[src/rtl/timed_logic_gate.sv]
// N-input gate (AND/OR/NAND/NOR) whose output transitions are delayed by
// programmable rise/fall cycle counts with inertial glitch filtering.
module timed_logic_gate #(
    parameter int unsigned N    = 2,
    parameter int unsigned DW   = 8,
    parameter int unsigned CW   = 16,
    parameter logic        INIT = 1'b0
) (
    input  logic          clk,
    input  logic          reset,
    input  logic [N-1:0]  a,
    input  logic [1:0]    op,
    input  logic [DW-1:0] rise_dly,
    input  logic [DW-1:0] fall_dly,
    output logic          z,
    output logic          pending,
    output logic          z_evt,
    output logic [CW-1:0] filt_cnt
);

    typedef enum logic {IDLE, PEND} state_t;

    state_t        r_state;
    logic [DW-1:0] r_cnt;
    logic          r_z;
    logic          r_evt;
    logic [CW-1:0] r_filt;

    logic          w_tgt;
    logic [DW-1:0] w_d;

    always_comb begin
        w_tgt = 1'b0;
        case (op)
            2'd0:    w_tgt = &a;
            2'd1:    w_tgt = |a;
            2'd2:    w_tgt = ~(&a);
            default: w_tgt = ~(|a);
        endcase
        w_d = w_tgt ? rise_dly : fall_dly;
    end

    always_ff @(posedge clk) begin
        if (reset) begin
            r_state <= IDLE;
            r_cnt   <= '0;
            r_z     <= INIT;
            r_evt   <= 1'b0;
            r_filt  <= '0;
        end else begin
            r_evt <= 1'b0;
            case (r_state)
                IDLE: begin
                    if (w_tgt != r_z) begin
                        if (w_d <= DW'(1)) begin
                            r_z   <= w_tgt;
                            r_evt <= 1'b1;
                        end else begin
                            // delay is latched here; later rise/fall changes don't affect this event
                            r_cnt   <= w_d - DW'(1);
                            r_state <= PEND;
                        end
                    end
                end
                PEND: begin
                    // a revert wins over a simultaneous expiry
                    if (w_tgt == r_z) begin
                        r_state <= IDLE;
                        r_cnt   <= '0;
                        if (r_filt != '1) r_filt <= r_filt + CW'(1);
                    end else if (r_cnt == DW'(1)) begin
                        r_z     <= w_tgt;
                        r_evt   <= 1'b1;
                        r_state <= IDLE;
                        r_cnt   <= '0;
                    end else begin
                        r_cnt <= r_cnt - DW'(1);
                    end
                end
                default: r_state <= IDLE;
            endcase
        end
    end

    assign z        = r_z;
    assign pending  = (r_state == PEND);
    assign z_evt    = r_evt;
    assign filt_cnt = r_filt;

endmodule

[config.mk]
export PLATFORM = asap7
export DESIGN_NAME = timed_logic_gate
export DESIGN_NICKNAME = d
export VERILOG_FILES = /design/src/rtl/timed_logic_gate.sv
export SDC_FILE = /design/constraint.sdc
export NUM_CORES = 1
export LEC_CHECK = 0
export CAP_MARGIN = 10
export CORE_MARGIN = 2.5
export CORE_UTILIZATION = 61
export CORNER = WC
export DETAILED_ROUTE_END_ITERATION = 16
export DONT_BUFFER_PORTS = 1
export PLACE_DENSITY = 0.86
export SLEW_MARGIN = 15
export SYNTH_ARGS = -nofsm -noshare
export SYNTH_HDL_FRONTEND = slang
export SYNTH_SLANG_ARGS = --single-unit
export TNS_END_PERCENT = 5
[constraint.sdc]
# times in ps, capacitances in fF
create_clock -name clk -period 1150 [get_ports clk]
set_input_delay 230 -clock clk [delete_from_list [all_inputs] [get_ports clk]]
set_output_delay 230 -clock clk [all_outputs]
set_load 2 [all_outputs]
==> results of run 1 <==
-- final timing paths --
path,end,depth (start not counted),slack [ps]
hold reg to reg,filt_cnt[15],1,83
hold / removal,filt_cnt[15],1,83
setup / recovery,r_cnt[4],7,558
setup reg to reg,filt_cnt[6],7,659
-- cell usage in the layout, fill, tap and decap left out --
| cell type | n |
|---|---|
| AND2x2 | 13 |
| AND3x1 | 21 |
| AND3x2 | 3 |
| AND4x1 | 1 |
| AND5x1 | 2 |
| AND5x2 | 1 |
| AO21x1 | 9 |
| AO21x2 | 1 |
| AO221x1 | 3 |
| AO221x2 | 2 |
| AO22x2 | 1 |
| AO32x1 | 2 |
| AOI211x1 | 6 |
| AOI21x1 | 4 |
| BUFx2 | 4 |
| DFFHQNx1 | 27 |
| INVx1 | 34 |
| INVx2 | 2 |
| MAJx2 | 1 |
| NAND2x1 | 23 |
| NOR2x1 | 7 |
| OA211x2 | 10 |
| OA21x2 | 2 |
| OA222x2 | 2 |
| OAI21x1 | 3 |
| OR2x2 | 10 |
| OR2x4 | 4 |
| OR3x1 | 8 |
| OR4x1 | 4 |
| XNOR2x1 | 2 |
| XNOR2x2 | 12 |
| XOR2x2 | 3 |
-- worst reg2reg max path, stage delays in order (launching register included) --
cell and delay [ps]:
DFFHQNx1 117, OR4x1 66, OR4x1 64, OA211x2 70, NAND2x1 38, OR3x1 44, OR2x2 38, AND3x1 36
-- area by class of cell --
cell class	instances	area, um2
tap	48	1.40
clock buffer	4	0.292
sequential	27	7.87
fill	252	15.4
multi-input combinational	160	17.5
inverter	36	1.60
-- per-layer routing --
layer,vias to the layer above,share of wire,GRT usage
M1,771,-,-
M2,983,0.34,0.0838
M3,111,0.44,0.0793
M4,20,0.17,0.0359
M5,0,0.049,0.0168
M6,0,0,0
M7,-,0,0
-- registers in the layout (all words and copies together) (netlist names) --
| name | flops |
|---|---|
| r_cnt | 8 |
| pending | 1 |
| z_evt | 1 |
| z | 1 |
| filt_cnt | 16 |
-- cells by family (layout without fill, tap and decap cells) --
| logic type | count (synthesis) | in the layout | synth area share |
|---|---|---|---|
| buf+inv | 50 | 40 | 0.120 |
| fa+ha+maj | 1 | 1 | 0.00455 |
| flops | 27 | 27 | 0.273 |
| xor+xnor | 17 | 17 | 0.0956 |
| compound gates | 45 | 45 | 0.195 |
| simple gates | 97 | 97 | 0.312 |
-- report_power, final --
| group | internal [mW] | switching [mW] | leakage (nW) |
|---|---|---|---|
| Clock | 0.00277 | 0.00634 | 3.77 |
| Sequential | 0.0242 | 0.00224 | 70.7 |
| Combinational | 0.0114 | 0.00801 | 232 |
==> impl_metrics.sql, run 1 <==
INSERT INTO impl_metrics (metric_group, metric, value, unit) VALUES
('place', 'detailed_place_hpwl', '421', 'um'),
('critical_path', 'slowest_delay', '73', 'ps'),
('logic_synthesis', 'synth_fp_nets', '259', ''),
('critical_path', 'delay_heaviest_family_cp', 'compound AO/OA/AOI/OAI gates', ''),
('floorplan', 'ioPinCount', '41', ''),
('floorplan', 'floorplan.core_area', '44.1', 'um2'),
('sta', 'relSlewSlack', '0.292', ''),
('logic_synthesis', 'yosys.area.top_type', 'DFFHQNx1', ''),
('sta', 'final.period_utilization', '0.515', ''),
('clock_tree', 'ctsHoldBuffers', '0', ''),
('sta', 'final_count_of_negative_setup_slack_endpoints', '0', ''),
('critical_path', 'critical_path.endpoint_type', 'register', ''),
('detailed_routing', 'drt_pass1_iterations', '2', ''),
('critical_path', 'startpoint_type', 'input port', ''),
('critical_path', 'path_cells', 'MAJx2, OA211x2, OA222x2, AND5x2, AO22x2, AO221x1, AND3x2', ''),
('outcome', 'outcome', 'finished clean', ''),
('clock_tree', 'largest_buffer_count_on_any_clock_path', '2', ''),
('clock_tree', 'clkLatencyLatePin', '77', 'ps'),
('critical_path', 'cp.required', '1203', 'ps'),
('floorplan', 'die_w', '11.9', 'um'),
('cells_and_area', 'fin_nets', '250', ''),
('cells_and_area', 'diodes', '0', ''),
('clock_tree', 'cts.htree.levels', '1', ''),
('global_route', 'number_of_global_route_vias_before_repair', '1747', ''),
('clock_tree', 'tritoncts', 'built', ''),
('detailed_routing', 'detail_route.wl_per_cell', '1.87', 'um'),
('critical_path', 'critical_path_peak_fanout', '17', ''),
('place', 'place.port_buffers', '0', ''),
('sta', 'tightest_slew', '226', 'ps'),
('sta', 'maxClockFrequency', '1690', 'MHz'),
('cells_and_area', 'final_cells', '275', ''),
('clock_tree', 'worst_setup_hold_path_clk_slew', '68', 'ps'),
('global_route', 'maximum_number_of_pins_on_one_net_before_global_route_repair', '26', ''),
('sta', 'fin_setup_tns', '0', 'ps'),
('sta', 'grt_setup_unrepaired', 'false', ''),
('logic_synthesis', 'seq_cells_post_synth', '27', ''),
('logic_synthesis', 'synth-seq-area-share', '0.273', ''),
('logic_synthesis', 'synth.top_cells.by_area', 'DFFHQNx1, NAND2x1, XNOR2x2, AND3x1, INVx1', ''),
('cells_and_area', 'post_route_cells_drive_above_1_share', '0.313', ''),
('detailed_routing', 'drt-initial-drc-count', '31', ''),
('detailed_routing', 'm2_wl', '174', 'um'),
('detailed_routing', 'avgViaCountPerCell', '6.85', ''),
('power', 'irDropWorstVdd', '0.593', 'mV'),
('sta', 'finalClockSkew', '8.93', 'ps'),
('global_route', 'grt_usage', '0.0438', ''),
('place', 'postPlaceCellArea', '28.4', 'um2'),
('place', 'placement.setup.worst_slack', '478', 'ps'),
('run', 'cap_viol_max_count', '0', ''),
('floorplan', 'initial_core_util', '0.654', ''),
('detailed_routing', 'num_vias', '1885', ''),
('logic_synthesis', 'synth.top_cells.by_count', 'INVx1, DFFHQNx1, NAND2x1, AND3x1, AND2x2', ''),
('sta', 'worst_hold_slack', '82.6', 'ps'),
('floorplan', 'row_count', '24', ''),
('critical_path', 'worstSetupStartpoint', 'a[1]', ''),
('place', 'placed_cells_incl_taps', '271', ''),
('cells_and_area', 'final_util', '0.650', ''),
('place', 'globalplace.congestion', '0.519', ''),
('cells_and_area', 'area_growth_syn_to_layout', '-0.608', '%'),
('detailed_routing', 'wl_m3', '227', 'um'),
('clock_tree', 'cts_resized', '0', ''),
('critical_path', 'critPathArrivalTime', '645', 'ps'),
('detailed_routing', 'detail_route.drc_violations', '0', ''),
('sta', 'layout_min_cycle_time', '592', 'ps'),
('power', 'power.leakage', '306', 'nW'),
('logic_synthesis', 'yosys_warnings', '1', ''),
('sta', 'worst_slack', '558', 'ps'),
('global_route', 'grt.overflow.total', '0', ''),
('clock_tree', 'buffer_cell_driving_the_clock_tree_root', 'BUFx2', ''),
('power', 'power_density', '1930', 'nW/um2'),
('worst_hold_path', 'min-delay-path-class', 'register to register', ''),
('logic_synthesis', 'yosys.cell_count.top_type', 'INVx1', '');
Note: power is estimated with default switching activity, not from simulation.
==> run 2: changes to the inputs <==
==> constraint.sdc (replaced) <==
# times in ps, capacitances in fF
create_clock -name clk -period 550 [get_ports clk]
set_input_delay 110 -clock clk [delete_from_list [all_inputs] [get_ports clk]]
set_output_delay 110 -clock clk [all_outputs]
set_load 2 [all_outputs]
==> impl_metrics.sql, run 2 (synthesis results as in run 1) <==
INSERT INTO impl_metrics (metric_group, metric, value, unit) VALUES
('detailed_routing', 'antenna_left', '0', ''),
('critical_path', 'critPathArrivalTime', '541', 'ps'),
('critical_path', 'reg2reg_to', 'filt_cnt[6]', ''),
('cells_and_area', 'area.sequential', '7.87', 'um2'),
('clock_tree', 'numClockSinks', '27', ''),
('cells_and_area', 'fin_nets', '255', ''),
('sta', 'timing_max_transition_violations_final', '0', ''),
('critical_path', 'cp.required', '610', 'ps'),
('cells_and_area', 'multi_input_gate_area', '17.5', 'um2'),
('critical_path', 'critPathKind', 'register to register', ''),
('critical_path', 'cp.depth', '7', ''),
('global_route', 'global_route.usage.m4', '0.0362', ''),
('clock_tree', 'worst_setup_hold_path_clk_slew', '79', 'ps'),
('clock_tree', 'cts_resized', '0', ''),
('sta', 'relSlewSlack', '0.275', ''),
('clock_tree', 'cts_buffers', '3', ''),
('detailed_routing', 'detail_route.drc_violations', '0', ''),
('worst_hold_path', 'min-delay-path-class', 'input port to register', ''),
('power', 'relative_contribution_of_sequential_cells_to_total_power', '0.421', ''),
('outcome', 'outcome', 'finished clean', ''),
('place', 'place.port_buffers', '0', ''),
('global_route', 'gr-max-usage-layer', 'M2', ''),
('run', 'cap_viol_max_count', '0', ''),
('cells_and_area', 'diodes', '0', ''),
('critical_path', 'cp_max_delay_cell', 'DFFHQNx1', ''),
('cells_and_area', 'mostFrequentLayoutCell', 'INVx1', ''),
('critical_path', 'slowest_delay', '117', 'ps'),
('critical_path', 'critical_path_peak_fanout', '4', ''),
('sta', 'final.period_utilization', '0.873', ''),
('floorplan', 'die_w', '11.9', 'um'),
('critical_path', 'delay_heaviest_family_cp', 'simple AND/OR/NAND/NOR gates', ''),
('floorplan', 'ioPinCount', '41', ''),
('clock_tree', 'buffer_cell_driving_the_clock_tree_root', 'BUFx2', ''),
('power', 'power.share.combinational', '0.323', ''),
('floorplan', 'initial_core_util', '0.654', ''),
('global_route', 'maximum_number_of_pins_on_one_net_before_global_route_repair', '26', ''),
('detailed_routing', 'drt_pass1_iterations', '3', ''),
('place', 'globalplace.congestion', '0.518', ''),
('clock_tree', 'tritoncts', 'built', ''),
('critical_path', 'crit-reg2reg-launch', 'filt_cnt[10]', ''),
('clock_tree', 'clkLatencyLatePin', '80', 'ps'),
('place', 'placement.setup.worst_slack', '9.86', 'ps'),
('sta', 'grt_setup_unrepaired', 'false', ''),
('cells_and_area', 'post_route_cells_drive_above_1_share', '0.328', ''),
('sta', 'tightest_slew', '232', 'ps'),
('floorplan', 'row_count', '24', ''),
('detailed_routing', 'avgViaCountPerCell', '6.97', ''),
('power', 'irDropWorstVdd', '1.45', 'mV'),
('critical_path', 'reg2reg_depth', '7', ''),
('cells_and_area', 'largest_reg_flops', '16', ''),
('critical_path', 'critical_path.endpoint_type', 'register', ''),
('sta', 'maxClockFrequency', '2080', 'MHz'),
('power', 'p_clk_frac', '0.257', ''),
('sta', 'final_count_of_negative_setup_slack_endpoints', '0', ''),
('clock_tree', 'cts.htree.levels', '1', ''),
('global_route', 'groute.layer.m2.usage', '0.0901', ''),
('global_route', 'grt.m3_usage', '0.0837', ''),
('sta', 'worst_slack', '69.7', 'ps'),
('worst_hold_path', 'timing.hold.worst.start', 'reset', ''),
('critical_path', 'path_cells', 'OR4x1, OR4x1, OA211x2, NAND2x1, OR3x1, OR2x2, AND3x1', ''),
('sta', 'finalClockSkew', '10.1', 'ps'),
('power', 'switching_share', '0.280', ''),
('worst_hold_path', 'hold_path_end', 'filt_cnt[3]', ''),
('clock_tree', 'largest_buffer_count_on_any_clock_path', '2', ''),
('global_route', 'grt.overflow.total', '0', ''),
('power', 'power.leakage', '322', 'nW'),
('power', 'power_density', '4440', 'nW/um2'),
('floorplan', 'floorplan.core_area', '44.1', 'um2'),
('cells_and_area', 'area_growth_syn_to_layout', '1.92', '%'),
('cells_and_area', 'final_util', '0.666', ''),
('floorplan', 'floorplan.die_area', '141', 'um2'),
('place', 'detailed_place_hpwl', '425', 'um'),
('worst_hold_path', 'worst_hold_path.num_cells', '1', ''),
('sta', 'layout_min_cycle_time', '480', 'ps'),
('detailed_routing', 'detail_route.wl_per_cell', '1.89', 'um'),
('critical_path', 'regToRegSetupSlack', '70', 'ps'),
('sta', 'final_hold_viol_count', '0', ''),
('floorplan', 'die_h', '11.9', 'um'),
('detailed_routing', 'drt-initial-drc-count', '62', ''),
('detailed_routing', 'num_vias', '1952', ''),
('power', 'power_switching', '0.0365', 'mW'),
('critical_path', 'critPathMostFrequentCell', 'OR4x1', ''),
('global_route', 'number_of_global_route_vias_before_repair', '1819', ''),
('cells_and_area', 'layout_common_cells', 'INVx1, DFFHQNx1, NAND2x1, AND3x1, AND2x2', ''),
('cells_and_area', 'fillCellCount', '235', ''),
('sta', 'worst_hold_slack', '5.51', 'ps'),
('detailed_routing', 'routed_wirelength', '530', 'um'),
('global_route', 'grt_usage', '0.0461', ''),
('global_route', 'grt_first_pass_wirelength', '855', 'um'),
('critical_path', 'startpoint_type', 'register', ''),
('critical_path', 'cp_num_buf_inv', '0', ''),
('sta', 'fin_setup_tns', '0', 'ps'),
('power', 'power_report.internal_total', '0.0936', 'mW');
==> run 2: cell count changes in the layout (fill, tap and decap cells not counted) <==
cell,before,now
BUFx24,0,1
BUFx2,4,8
==> run 2: cell type report <==
type,instances,area share
multi-input cells,160,0.595
repair buffers,5,0.0124
well taps,48,0.0476
clock buffers,4,0.0223
inverters,36,0.0546
flip-flops and latches,27,0.268
==> run 2: worst max-delay path by stage <==
stage,start,end,slack [ps]
after global placement,a[1],r_cnt[5],14
after global routing,filt_cnt[10],filt_cnt[6],53
after floorplan,a[1],r_cnt[4],23
final,filt_cnt[10],filt_cnt[6],70
after detailed placement,a[1],r_cnt[4],10
after CTS,filt_cnt[10],filt_cnt[6],70
==> run 2: routing by layer <==
layer | vias up | wire length (um)
M6 | 0 | 0
M4 | 22 | 87
M3 | 113 | 229
M5 | 0 | 31
M2 | 1036 | 182
M7 | - | 0
M1 | 781 | -
==> run 2: what timing repair did <==
action,in CTS,in global routing
hold endpoints to repair,0,1
hold buffers,0,1
setup buffers,0,0
==> run 2: through the flow <==
| stage | instance area, um2 | total power [mW] | std cells |
|---|---|---|---|
| after global placement | 28.6 | 0.0979 | 275 |
| after global routing | 29.4 | 0.134 | 280 |
| final | 29.4 | 0.130 | 280 |
| after floorplan | 28.8 | 0.100 | 237 |
| after detailed placement | 28.6 | 0.0984 | 275 |
| after CTS | 29.3 | 0.130 | 279 |
==> run 2: power by group through the flow <==
stage | combinational (mW) | sequential [mW] | clock (mW)
floorplan | 0.0447 | 0.0556 | 0
global placement | 0.0413 | 0.0566 | 0
detailed placement | 0.0417 | 0.0566 | 0
CTS | 0.0420 | 0.0549 | 0.0337
global route | 0.0440 | 0.0552 | 0.0348
finish | 0.0421 | 0.0549 | 0.0335
